[src/rtl/fifo_wr_arb.sv]
// Round-robin write arbiter that shares one fifo_mf write port among NUM_REQ producers.
// A grant lasts up to MAX_BURST words, and then priority rotates to the next producer.
module fifo_wr_arb #(
    parameter int NUM_REQ    = 4,
    parameter int DATA_WIDTH = 32,
    parameter int MAX_BURST  = 4,
    localparam int ID_WIDTH  = $clog2(NUM_REQ),
    localparam int BC_WIDTH  = $clog2(MAX_BURST + 1)
) (
    input  logic                          clock,
    input  logic                          reset_n,
    input  logic [NUM_REQ-1:0]            req_valid,
    input  logic [NUM_REQ*DATA_WIDTH-1:0] req_data,
    output logic [NUM_REQ-1:0]            req_ready,
    input  logic                          fifo_full,
    output logic                          fifo_wrreq,
    output logic [DATA_WIDTH-1:0]         fifo_data,
    output logic                          busy,
    output logic [ID_WIDTH-1:0]           owner,
    output logic [31:0]                   wr_count,
    output logic                          dbg_state,
    output logic [ID_WIDTH-1:0]           dbg_rr_ptr,
    output logic [BC_WIDTH-1:0]           dbg_burst_cnt
);

    // Handshake: word i transfers in a cycle where req_valid[i] & req_ready[i]; the producer
    // holds data and valid until then, and req_ready is combinational within the same cycle.

    typedef enum logic {IDLE, OWN} state_t;

    state_t                state, state_n;
    logic [ID_WIDTH-1:0]   rr_ptr, rr_ptr_n;
    logic [ID_WIDTH-1:0]   owner_n;
    logic [BC_WIDTH-1:0]   burst_cnt, burst_n;
    logic [31:0]           wr_cnt;

    logic [NUM_REQ-1:0]    grant;
    logic [ID_WIDTH-1:0]   sel;
    logic [ID_WIDTH-1:0]   win_id;
    logic [ID_WIDTH-1:0]   idx;
    logic                  win_found;

    function automatic logic [ID_WIDTH-1:0] next_id(input logic [ID_WIDTH-1:0] id);
        next_id = (id == ID_WIDTH'(NUM_REQ - 1)) ? '0 : id + 1'b1;
    endfunction

    // The search starts at rr_ptr and wraps at NUM_REQ.
    always_comb begin
        win_found = 1'b0;
        win_id    = '0;
        idx       = '0;
        for (int k = 0; k < NUM_REQ; k++) begin
            idx = ID_WIDTH'((int'(rr_ptr) + k) % NUM_REQ);
            if (!win_found && req_valid[idx]) begin
                win_found = 1'b1;
                win_id    = idx;
            end
        end
    end

    always_comb begin
        grant    = '0;
        sel      = owner;
        state_n  = state;
        rr_ptr_n = rr_ptr;
        owner_n  = owner;
        burst_n  = burst_cnt;
        case (state)
            IDLE: begin
                if (!fifo_full && win_found) begin
                    grant[win_id] = 1'b1;
                    sel           = win_id;
                    owner_n       = win_id;
                    if (MAX_BURST == 1) begin
                        rr_ptr_n = next_id(win_id);
                    end else begin
                        state_n = OWN;
                        burst_n = BC_WIDTH'(1);
                    end
                end
            end
            OWN: begin
                if (req_valid[owner]) begin
                    if (!fifo_full) begin
                        grant[owner] = 1'b1;
                        burst_n      = burst_cnt + 1'b1;
                        if (burst_n == BC_WIDTH'(MAX_BURST)) begin
                            state_n  = IDLE;
                            rr_ptr_n = next_id(owner);
                        end
                    end
                end else begin
                    // The owner went idle, so the grant is released and this cycle carries no write.
                    state_n  = IDLE;
                    rr_ptr_n = next_id(owner);
                end
            end
            default: state_n = IDLE;
        endcase
    end

    always_ff @(posedge clock or negedge reset_n) begin
        if (!reset_n) begin
            state     <= IDLE;
            rr_ptr    <= '0;
            owner     <= '0;
            burst_cnt <= '0;
            wr_cnt    <= '0;
        end else begin
            state     <= state_n;
            rr_ptr    <= rr_ptr_n;
            owner     <= owner_n;
            burst_cnt <= burst_n;
            if (fifo_wrreq) begin
                wr_cnt <= wr_cnt + 32'd1;
            end
        end
    end

    // Outputs are gated by reset_n so that asserting reset mid-burst stops the write at once.
    assign req_ready     = reset_n ? grant : '0;
    assign fifo_wrreq    = |req_ready;
    assign fifo_data     = fifo_wrreq ? req_data[int'(sel)*DATA_WIDTH +: DATA_WIDTH] : '0;
    assign busy          = (state == OWN);
    assign wr_count      = wr_cnt;
    assign dbg_state     = (state == OWN);
    assign dbg_rr_ptr    = rr_ptr;
    assign dbg_burst_cnt = burst_cnt;

endmodule
[config.mk]
export PLATFORM = ihp-sg13g2
export DESIGN_NAME = fifo_wr_arb
export DESIGN_NICKNAME = d
export VERILOG_FILES = /design/src/rtl/fifo_wr_arb.sv
export SDC_FILE = /design/constraint.sdc
export NUM_CORES = 1
export LEC_CHECK = 0
export BUFFER_PORTS_ARGS = -buffer_cell sg13g2_buf_4
export CAP_MARGIN = 20
export CORE_MARGIN = 24
export CORE_UTILIZATION = 48
export DETAILED_ROUTE_END_ITERATION = 10
export PLACE_DENSITY = 0.8
export SYNTH_ARGS = -nofsm -noshare
export SYNTH_HDL_FRONTEND = slang
export SYNTH_SLANG_ARGS = --single-unit
[constraint.sdc]
create_clock -name clock -period 1.9 [get_ports clock]
set_clock_uncertainty 0.2 [all_clocks]
set_input_delay 0.285 -clock clock [delete_from_list [all_inputs] [get_ports clock]]
set_output_delay 0.285 -clock clock [all_outputs]
set_load 0.1 [all_outputs]
==> flow_summary.toml, run 1 <==
[sta]
finalWorstSetupSlack_ns = -0.326
report.final.hold_viol_count = 0
setup_viol = 36
drv_fanout = 0
finalCritPeriodShare_pct = 117
max_freq_ghz = 0.449
slew_violations = 0
worstMarginPinSlew_ns = 0.239
tns_ns = -8.17
period_minus_slack_ns = 2.23
max_slew_margin_pct = 90.5
rsz0062_at_grt = "true"

[power_and_ir_drop]
vdd_drop_max_uv = 14400
powerDensity_nw_per_um2 = 531
leakage_nw = 238

[grt]
grt_pass1_vias = 4870
grt_start_max_net_pins = 9
gr-max-usage-layer = "Metal2"
metal3_usage_pct = 20.4
grtUsageTotal_pct = 13.4
grt_overflow = 0
use_metal2_pct = 33.9
grt_util_metal4_pct = 0.873
grt_antenna_before_repair = 0
grt_first_pass_wirelength_mm = 39.1

[critical_path]
start_kind = "flip-flop"
cp_max_fo = 7
critical_path_class = "flip-flop to output pin"
cp-end-kind = "output pin"
cp.required_ns = 1.41
worstRegToRegCells = 9
crit_end = "fifo_data[12]"
cp-startpoint = "dbg_rr_ptr[1]$_DFFE_PN0P_"
worstPathArrival_ns = 1.74
reg2reg_to = "wr_count[5]$_DFFE_PN0P_"
regToRegSetupSlack_ns = 0.10
regToRegStartpoint = "busy$_DFF_PN0_"

[flow_run]
cap_violations = 0

[final_layout]
final_cell_mix = "buf_4 (194), buf_1 (78), nand3_1 (77), o21ai_1 (69), a21oi_1 (62)"
drive_gt1_share_pct = 45.7
nNetsFinal = 912
syn2layout_area_growth_pct = 84.8
num_antenna_cells = 0
seq_area_sq_um = 1970
multi_input_area_sq_um = 3760
utilization_pct = 93.2
final_common_cell = "buf_4"
fillers = 274

[synthesis]
syn_area_sq_um = 6370
syn_area_per_cell_sq_um = 13.7
synth-seq-cells = 40
yosysSeqAreaShare_pct = 30.8
yosysTopAreaCellShare_pct = 30.8
syn_nets = 600
synth.largest_area_cell = "dfrbpq_1"
syn-instance-count = 465
synth_ff_type = "dfrbpq_1"
synth.area.top_cells = "dfrbpq_1 (31%), nand3_1 (11%), o21ai_1 (9.8%)"
yosysWarningCount = 1
synth_cell_types = 31

[routing]
wirelength_mm = 30.4
ant_nets = 0
drt-initial-drc-count = 756
drc = 0
viasPerCell = 7.09
vias = 5542
first_pass_iters = 5
routedWlPerCell_um = 38.9

[clock_network]
cts.sinks = 40
hold_buffers = 0
cts_root_buf = "buf_4"
htree_levels = 3
cts_buffers = 9
tritoncts = "done"
clkTransAtPathRegs_ns = 0.05
clock_latency_ns = 0.23
clock_tree.buffer_depth = 2

[floorplanning]
die_y_um = 163
num_io_pins = 213
n_tap_cell = 0
floorplan.initialDensity_pct = 50.5
dieArea_sq_um = 26600
fp.coreArea_sq_um = 12600
die_w_um = 163
num_rows = 29

[min_path]
min-delay-path-class = "primary input to asynchronous set/reset pin"

[placed_design]
place_congestion = 0.625
io_buffers = 212
place.detailed.hpwl_mm = 19.2
dp_slack_ns = -0.227

[status]
violations = "negative setup slack"
status = "finished, violations left"
stage by stage:
stage | area [sq um] | hold WS (ns) | std cells | total power, W
global route | 11800 | 0.0535 | 782 | 0.00644
global placement | 10000 | 0.0739 | 726 | 0.00474
finish | 11800 | 0.0654 | 782 | 0.00625
floorplan | 6460 | 0.182 | 465 | 0.00363
detailed placement | 10100 | 0.0832 | 729 | 0.00481
CTS | 11400 | 0.0697 | 769 | 0.00581
routing by layer:
layer   routed length [um]  up-vias
Metal5                 200        -
Metal4                3760       28
Metal3               12800      570
Metal2               13700     2646
Metal1                   -     2298
worst min-delay path by stage:
stage	startpoint	to	slack [ns]	depth (start not counted)
after detailed placement	wr_count[16]$_DFFE_PN0P_	wr_count[16]$_DFFE_PN0P_	0.08	1
final	reset_n	owner[1]$_DFF_PN0_	0.07	1
after CTS	reset_n	owner[1]$_DFF_PN0_	0.07	1
after global placement	wr_count[31]$_DFFE_PN0P_	wr_count[31]$_DFFE_PN0P_	0.07	1
after global routing	reset_n	owner[1]$_DFF_PN0_	0.05	1
after floorplan	reset_n	dbg_burst_cnt[0]$_DFFE_PN0P_	0.18	0
layout make-up:
class / instances / share of cell area (%)
clock buffers: 16 / 1.54
flip-flops and latches: 40 / 16.8
repair buffers: 352 / 49.4
inverters: 8 / 0.370
multi-input cells: 366 / 31.9
power by group:
| group | internal, W | switching (W) |
|---|---|---|
| Sequential | 0.00132 | 0.000134 |
| Combinational | 0.00194 | 0.00244 |
| Clock | 0.000215 | 0.000199 |
| Total | 0.00348 | 0.00278 |
Yosys cell counts (2+ instances only):
cell,instances
nand3_1,77
o21ai_1,69
a21oi_1,67
dfrbpq_1,40
or2_1,33
xnor2_1,26
nand2_1,19
buf_1,15
buf_8,14
buf_4,11
and2_1,10
buf_2,10
nor2_1,9
inv_1,8
a22oi_1,7
nand4_1,7
nor2b_1,7
xor2_1,7
and4_1,6
and3_2,4
and3_1,3
mux2_1,3
or3_1,3
mux2_2,2
nor4_2,2
critical path, cell delays in order, from the launching register on:
cell and delay, ns:
dfrbpq_2 0.23, inv_1 0.08, a221oi_1 0.24, and3_2 0.25
buf_2 0.10, buf_8 0.08, buf_2 0.09, o21ai_1 0.08
a21oi_1 0.12, or2_2 0.14, buf_16 0.10
state kept, by name (all words and copies together), names as in the netlist:
| signal | cells |
|---|---|
| dbg_rr_ptr | 2 |
| owner | 2 |
| dbg_burst_cnt | 3 |
| wr_count | 32 |
| busy | 1 |
repair_timing:
action,4_1_cts,5_1_grt
setup buffers,25,17
pin swaps,56,42
resized for setup,96,22
endpoints found under the setup margin,33,37
cell families after synthesis:
| kind of cell | count (synthesis) | share of synthesized area (%) |
|---|---|---|
| simple gates | 183 | 27.1 |
| compound gates | 145 | 21.0 |
| buf+inv | 59 | 12.2 |
| flops | 40 | 30.8 |
| xor+xnor | 33 | 7.52 |
| mux | 5 | 1.48 |
Note: power is estimated with default switching activity, not from simulation.
==> run 2, diff against run 1 <==
--- a/config.mk
+++ b/config.mk
@@ -5,11 +5,12 @@
 export SDC_FILE = /design/constraint.sdc
 export NUM_CORES = 1
 export LEC_CHECK = 0
-export BUFFER_PORTS_ARGS = -buffer_cell sg13g2_buf_4
 export CAP_MARGIN = 20
 export CORE_MARGIN = 24
-export CORE_UTILIZATION = 48
+export CORE_UTILIZATION = 65
+export CTS_CLUSTER_SIZE = 5
 export DETAILED_ROUTE_END_ITERATION = 10
+export DONT_BUFFER_PORTS = 1
 export PLACE_DENSITY = 0.8
 export SYNTH_ARGS = -nofsm -noshare
 export SYNTH_HDL_FRONTEND = slang
==> flow_summary.toml, run 2 (synthesized netlist as in run 1, its figures left out) <==
[status]
status = "finished, violations left"
violations = "negative setup slack"

[final_layout]
num_antenna_cells = 0
nNetsFinal = 731
final_cell_mix = "buf_1 (84), nand3_1 (77), o21ai_1 (69), a21oi_1 (57), buf_16 (36)"
largest_reg_flops = 32
utilization_pct = 97.6
drive_gt1_share_pct = 29.0
final_common_cell = "buf_1"
syn2layout_area_growth_pct = 43.1
design_area_sq_um = 9120

[sta]
drv_fanout = 0
period_minus_slack_ns = 2.36
max_freq_ghz = 0.423
setup_viol = 35
slew_violations = 0
worstMarginPinSlew_ns = 0.904
rsz0062_at_grt = "true"
max_slew_margin_pct = 63.9
finalCritPeriodShare_pct = 124
report.final.hold_viol_count = 0
finalWorstSetupSlack_ns = -0.465

[power_and_ir_drop]
powerDensity_nw_per_um2 = 644
p_clk_share_pct = 7.5
power.switching_w = 0.00282
leakage_nw = 166
p_comb_share_pct = 68.3
power_w = 0.00587
vdd_drop_max_uv = 6380
power.internal_w = 0.00305
p_sw_share_pct = 48.1
p_seq_share_pct = 24.2

[routing]
dr_wl_metal4_mm = 7.85
route.metal3.wl_mm = 11.7
wirelength_mm = 32.2
vias = 5435
viasPerCell = 9.06
first_pass_iters = 7
ant_nets = 0
drt-initial-drc-count = 1238
routedWlPerCell_um = 53.7
drc = 0
routedLengthmetal2_mm = 12.2

[grt]
grt_overflow = 0
grtUsageTotal_pct = 15.4
grt_pass1_vias = 4297
grt_first_pass_wirelength_mm = 35.9
grt_start_max_net_pins = 41
grt_antenna_before_repair = 0

[placed_design]
io_buffers = 0
place_congestion = 0.642
place.detailed.hpwl_mm = 17.8
postPlaceCellArea_sq_um = 8340
dp_slack_ns = -0.0655

[clock_network]
cts_buffers = 9
clock_latency_ns = 0.23
cts.sinks = 40
clkTransAtPathRegs_ns = 0.05
cts_root_buf = "buf_4"
tritoncts = "done"
htree_levels = 3
clock_tree.buffer_depth = 2

[floorplanning]
fp.coreArea_sq_um = 9340
num_rows = 25
dieArea_sq_um = 21600
n_tap_cell = 0
die_w_um = 147
num_io_pins = 213
floorplan.initialDensity_pct = 68.2
die_y_um = 147

[critical_path]
worstPathArrival_ns = 1.88
cp_max_fo = 7
cp.required_ns = 1.41
critical_path_class = "flip-flop to output pin"
start_kind = "flip-flop"
cp-end-kind = "output pin"

[flow_run]
cap_violations = 0

[min_path]
min-delay-path-class = "primary input to flip-flop"
run 2: final timing paths:
path / from / to / slack (ns) / depth (start not counted)
max: dbg_rr_ptr[0]$_DFFE_PN0P_ / fifo_data[13] / -0.46 / 10
min reg2reg: wr_count[30]$_DFFE_PN0P_ / wr_count[30]$_DFFE_PN0P_ / 0.18 / 1
min in group asynchronous: reset_n / wr_count[7]$_DFFE_PN0P_ / 0.46 / 2
max in group asynchronous: reset_n / wr_count[26]$_DFFE_PN0P_ / 0.64 / 3
max reg2reg: wr_count[16]$_DFFE_PN0P_ / wr_count[31]$_DFFE_PN0P_ / -0.02 / 6
min: fifo_full / busy$_DFF_PN0_ / 0.06 / 2
run 2: power groups by stage:
stage	Combinational (W)	Clock (W)	Sequential, W
after detailed placement	0.00340	0	0.00142
after global placement	0.00330	0	0.00140
after global routing	0.00409	0.000464	0.00142
final	0.00401	0.000442	0.00142
after CTS	0.00360	0.000417	0.00140
after floorplan	0.00178	0	0.00185
run 2: stage by stage:
step | hold slack [ns] | cells | TNS [ns]
after floorplan | 0.182 | 465 | -0.841
after global placement | 0.0797 | 557 | 0
after detailed placement | 0.0854 | 559 | -0.525
after CTS | 0.0526 | 589 | -4.31
after global routing | 0.0490 | 600 | -13.57
final | 0.0634 | 600 | -11.14
run 2: critical path: stages (launching register included):
cell and delay (ns):
dfrbpq_2 0.22, and2_1 0.09, a221oi_1 0.22, buf_1 0.16
and3_2 0.20, buf_8 0.13, buf_8 0.09, o21ai_1 0.10
a21oi_1 0.17, or2_2 0.17, buf_16 0.10
run 2: repair_timing:
item,CTS,global route
setup buffers,14,4
endpoints found under the setup margin,33,39
gates resized for setup,34,27
gates cloned,0,0
hold endpoints to repair,40,0
hold buffers,1,0
pin swaps,85,25
run 2: final cells by class:
| cell class | instances | area, sq um |
|---|---|---|
| inverters | 8 | 45.4 |
| clock buffers | 15 | 174 |
| multi-input cells | 366 | 3780 |
| fillers | 88 | 229 |
| repair buffers | 171 | 3140 |
| flip-flops and latches | 40 | 1970 |
run 2: per-layer routing:
layer | vias up | share of wire (%) | track usage, %
Metal1 | 1933 | - | -
Metal2 | 2477 | 38 | 40.0
Metal3 | 924 | 36 | 20.8
Metal4 | 101 | 24 | 3.36
Metal5 | - | 1.5 | 0
==> run 3, diff against run 2 <==
--- a/config.mk
+++ b/config.mk
@@ -11,7 +11,7 @@
 export CTS_CLUSTER_SIZE = 5
 export DETAILED_ROUTE_END_ITERATION = 10
 export DONT_BUFFER_PORTS = 1
-export PLACE_DENSITY = 0.8
+export PLACE_DENSITY_LB_ADDON = 0.3
 export SYNTH_ARGS = -nofsm -noshare
 export SYNTH_HDL_FRONTEND = slang
 export SYNTH_SLANG_ARGS = --single-unit
==> flow_summary.toml, run 3 <==
[clock_network]
cts_root_buf = "buf_4"
htree_levels = 3
cts.sinks = 40
clock_tree.buffer_depth = 2
cts_buffers = 9

[synthesis]
synth_ff_type = "dfrbpq_1"
synth_cell_types = 31
synth.area.top_cells = "dfrbpq_1 (31%), nand3_1 (11%), o21ai_1 (9.8%)"
yosysTopAreaCellShare_pct = 30.8
synth.top_cells.by_count = "nand3_1 (77), o21ai_1 (69), a21oi_1 (67), dfrbpq_1 (40), or2_1 (33)"
yosysWarningCount = 1
synth.largest_area_cell = "dfrbpq_1"
syn_nets = 600
syn_area_sq_um = 6370
yosysSeqAreaShare_pct = 30.8
synth-seq-cells = 40
syn_area_per_cell_sq_um = 13.7
yosysMostFrequentCell = "nand3_1"
syn-instance-count = 465

[placed_design]
postPlaceCellArea_sq_um = 8310
dp_slack_ns = -0.0958
placed_cells = 557
io_buffers = 0
place_congestion = 0.641
place.detailed.hpwl_mm = 18.8

[floorplanning]
num_rows = 25
num_io_pins = 213
floorplan.initialDensity_pct = 68.2
die_w_um = 147
die_y_um = 147

[sta]
crit_endpoint = "fifo_data[18]"
worst_endpoint_kind = "primary output"

[grt]
grt_start_max_net_pins = 41

[status]
haltStage = "5_1_grt"
tool.error = "[ERROR DPL-0038] Utilization greater than 100%, impossible to legalize"
status = "did not finish"
-- run 3: cell counts after synthesis --
Identical to the previous run, type by type.
-- run 3: cells by family after synthesis --
family                 Yosys count  share of synthesized area [%]
AND/OR/NAND/NOR                183                           27.1
AO/OA/AOI/OAI                  145                           21.0
buffers and inverters           59                           12.2
flip-flops                      40                           30.8
XOR/XNOR                        33                           7.52
multiplexers                     5                           1.48
-- run 3: stage by stage --
| stage | util, % | TNS (ns) |
|---|---|---|
| 3_3_place_gp | 89.0 | 0 |
| 3_5_place_dp | 89.0 | -0.508 |
| 4_1_cts | 95.9 | -4.17 |
| 2_1_floorplan | - | -0.841 |
-- run 3: repair_timing --
action / 4_1_cts
endpoints found under the setup margin: 33
hold endpoints to repair: 40
setup buffers: 18
resized for setup: 40
pin swaps: 85
hold buffers: 1
==> run 4, diff against run 3 <==
--- a/config.mk
+++ b/config.mk
@@ -7,11 +7,10 @@
 export LEC_CHECK = 0
 export CAP_MARGIN = 20
 export CORE_MARGIN = 24
-export CORE_UTILIZATION = 65
-export CTS_CLUSTER_SIZE = 5
+export CORE_UTILIZATION = 40
 export DETAILED_ROUTE_END_ITERATION = 10
 export DONT_BUFFER_PORTS = 1
-export PLACE_DENSITY_LB_ADDON = 0.3
+export PLACE_DENSITY_LB_ADDON = 0.15
 export SYNTH_ARGS = -nofsm -noshare
 export SYNTH_HDL_FRONTEND = slang
 export SYNTH_SLANG_ARGS = --single-unit
==> flow_summary.toml, run 4 (synthesized netlist as in run 1, its figures left out) <==
[final_layout]
fillers = 802
final_common_cell = "buf_1"
num_antenna_cells = 0
drive_gt1_share_pct = 26.0
syn2layout_area_growth_pct = 43.1
largest_reg_flops = 32
nNetsFinal = 737
final_cell_mix = "buf_1 (95), nand3_1 (77), o21ai_1 (69), a21oi_1 (62), buf_16 (35)"
utilization_pct = 59.9
design_area_sq_um = 9120

[routing]
routedWlPerCell_um = 35.2
drc = 0
route.metal3.wl_mm = 9.58
drt-initial-drc-count = 310
ant_nets = 0
viasPerCell = 6.62
routedLengthmetal2_mm = 11.1
dr_wl_metal4_um = 730
wirelength_mm = 21.4
first_pass_iters = 4
vias = 4020

[power_and_ir_drop]
vdd_drop_max_uv = 7230
p_clk_share_pct = 7.5
p_comb_share_pct = 67.3
powerDensity_nw_per_um2 = 604
power.switching_w = 0.00243
p_sw_share_pct = 44.1
leakage_nw = 479
power_w = 0.00551
p_seq_share_pct = 25.3
power.internal_w = 0.00308

[critical_path]
start_kind = "flip-flop"
worst-path-buf-inv = 5
regToRegStartpoint = "wr_count[16]$_DFFE_PN0P_"
cp_slowest_cell = "dfrbpq_2"
cp_max_fo = 7
cp-end-kind = "output pin"
worstRegToRegCells = 6
cp.required_ns = 1.41
critical_path_class = "flip-flop to output pin"
regToRegSetupSlack_ns = 0.20
worstPathArrival_ns = 1.60
path_cells = "and2_1 -> a221oi_1 -> buf_1 -> nand3_1 -> buf_4 -> buf_1 -> buf_4 -> nand3_1 -> a21oi_1 -> or2_2 -> buf_16"
reg2reg_to = "wr_count[31]$_DFFE_PN0P_"
crit_family = "buffers and inverters"
crit_path_max_incr_delay_ns = 0.21

[floorplanning]
num_rows = 32
dieArea_sq_um = 30400
die_w_um = 174
num_io_pins = 213
n_tap_cell = 0
fp.coreArea_sq_um = 15200
die_y_um = 174
floorplan.initialDensity_pct = 41.9

[sta]
period_minus_slack_ns = 2.09
setup_viol = 32
worstMarginPinSlew_ns = 0.868
drv_fanout = 0
finalWorstSetupSlack_ns = -0.188
max_freq_ghz = 0.479
report.final.hold_viol_count = 0
rsz0062_at_grt = "true"
tns_ns = -5.16
max_slew_margin_pct = 65.4
finalCritPeriodShare_pct = 110
slew_violations = 0

[clock_network]
cts.sinks = 40
cts_root_buf = "buf_4"
clock_tree.buffer_depth = 2
cts_buffers = 9
htree_levels = 3
clock_latency_ns = 0.23
clkTransAtPathRegs_ns = 0.05
tritoncts = "done"

[placed_design]
postPlaceCellArea_sq_um = 8460
place.detailed.hpwl_mm = 17.7
place_congestion = 0.642
io_buffers = 0

[status]
status = "finished, violations left"
violations = "negative setup slack"

[grt]
grt_first_pass_wirelength_mm = 30.4
grt_start_max_net_pins = 32
grt_antenna_before_repair = 0
grtUsageTotal_pct = 9.00
grt_overflow = 0
grt_pass1_vias = 3932

[min_path]
hold_depth = 2
hold_path_end = "wr_count[2]$_DFFE_PN0P_"
min-delay-path-class = "primary input to flip-flop"
holdCritStartpoint = "reset_n"

[flow_run]
cap_violations = 0
run 4: how the worst max path moves through the flow:
stage / slack [ns] / startpoint / cells past startpoint / to
2_1_floorplan: -0.04 / owner[1]$_DFF_PN0_ / 9 / fifo_data[11]
3_5_place_dp: -0.04 / req_valid[1] / 9 / fifo_data[21]
3_3_place_gp: 0.005 / req_valid[0] / 10 / fifo_data[28]
5_1_grt: -0.30 / dbg_rr_ptr[0]$_DFFE_PN0P_ / 11 / fifo_data[15]
6_report: -0.19 / dbg_rr_ptr[0]$_DFFE_PN0P_ / 11 / fifo_data[10]
4_1_cts: -0.17 / dbg_rr_ptr[0]$_DFFE_PN0P_ / 11 / fifo_data[23]
run 4: per-layer routing:
metal   up-vias  share of wire (%)  track usage (%)
Metal5        -                  0                0
Metal4        0                3.4            0.451
Metal3      129                 45             13.9
Metal2     1938                 52             22.7
Metal1     1953                  -                -
run 4: cell type report:
| type | instances | area [sq um] | share of cell area, % |
|---|---|---|---|
| Multi-Input combinational cell | 366 | 3740 | 41.0 |
| Clock buffer | 16 | 181 | 1.99 |
| Sequential cell | 40 | 1970 | 21.7 |
| Timing Repair Buffer | 177 | 3180 | 34.8 |
| Inverter | 8 | 45.4 | 0.498 |
run 4: worst reg2reg max path, delay by kind of cell, from the launching register on:
family	cells	stage delay (ns)
flip-flops	1	0.19
XOR/XNOR	1	0.13
AND/OR/NAND/NOR	5	1.03
run 4: timing repair:
action	4_1_cts	5_1_grt
hold buffers	2	0
pin swaps	21	26
cloned	0	0
hold endpoints to repair	31	0
endpoints found under the setup margin	32	37
setup buffers	9	9
gates resized for setup	19	24
run 4: through the flow:
step                hold slack (ns)  setup WS (ns)  cells
detailed placement           0.0935        -0.0404    568
global route                 0.0281         -0.300    607
finish                       0.0255         -0.188    607
CTS                          0.0246         -0.166    595
global placement             0.0811        0.00480    568
floorplan                     0.182        -0.0419    465
run 4: power groups by stage:
stage	registers, W	clock network [W]	logic, W
5_1_grt	0.00140	0.000462	0.00387
3_3_place_gp	0.00140	0	0.00344
4_1_cts	0.00139	0.000422	0.00360
6_report	0.00139	0.000412	0.00370
3_5_place_dp	0.00141	0	0.00348
2_1_floorplan	0.00185	0	0.00178
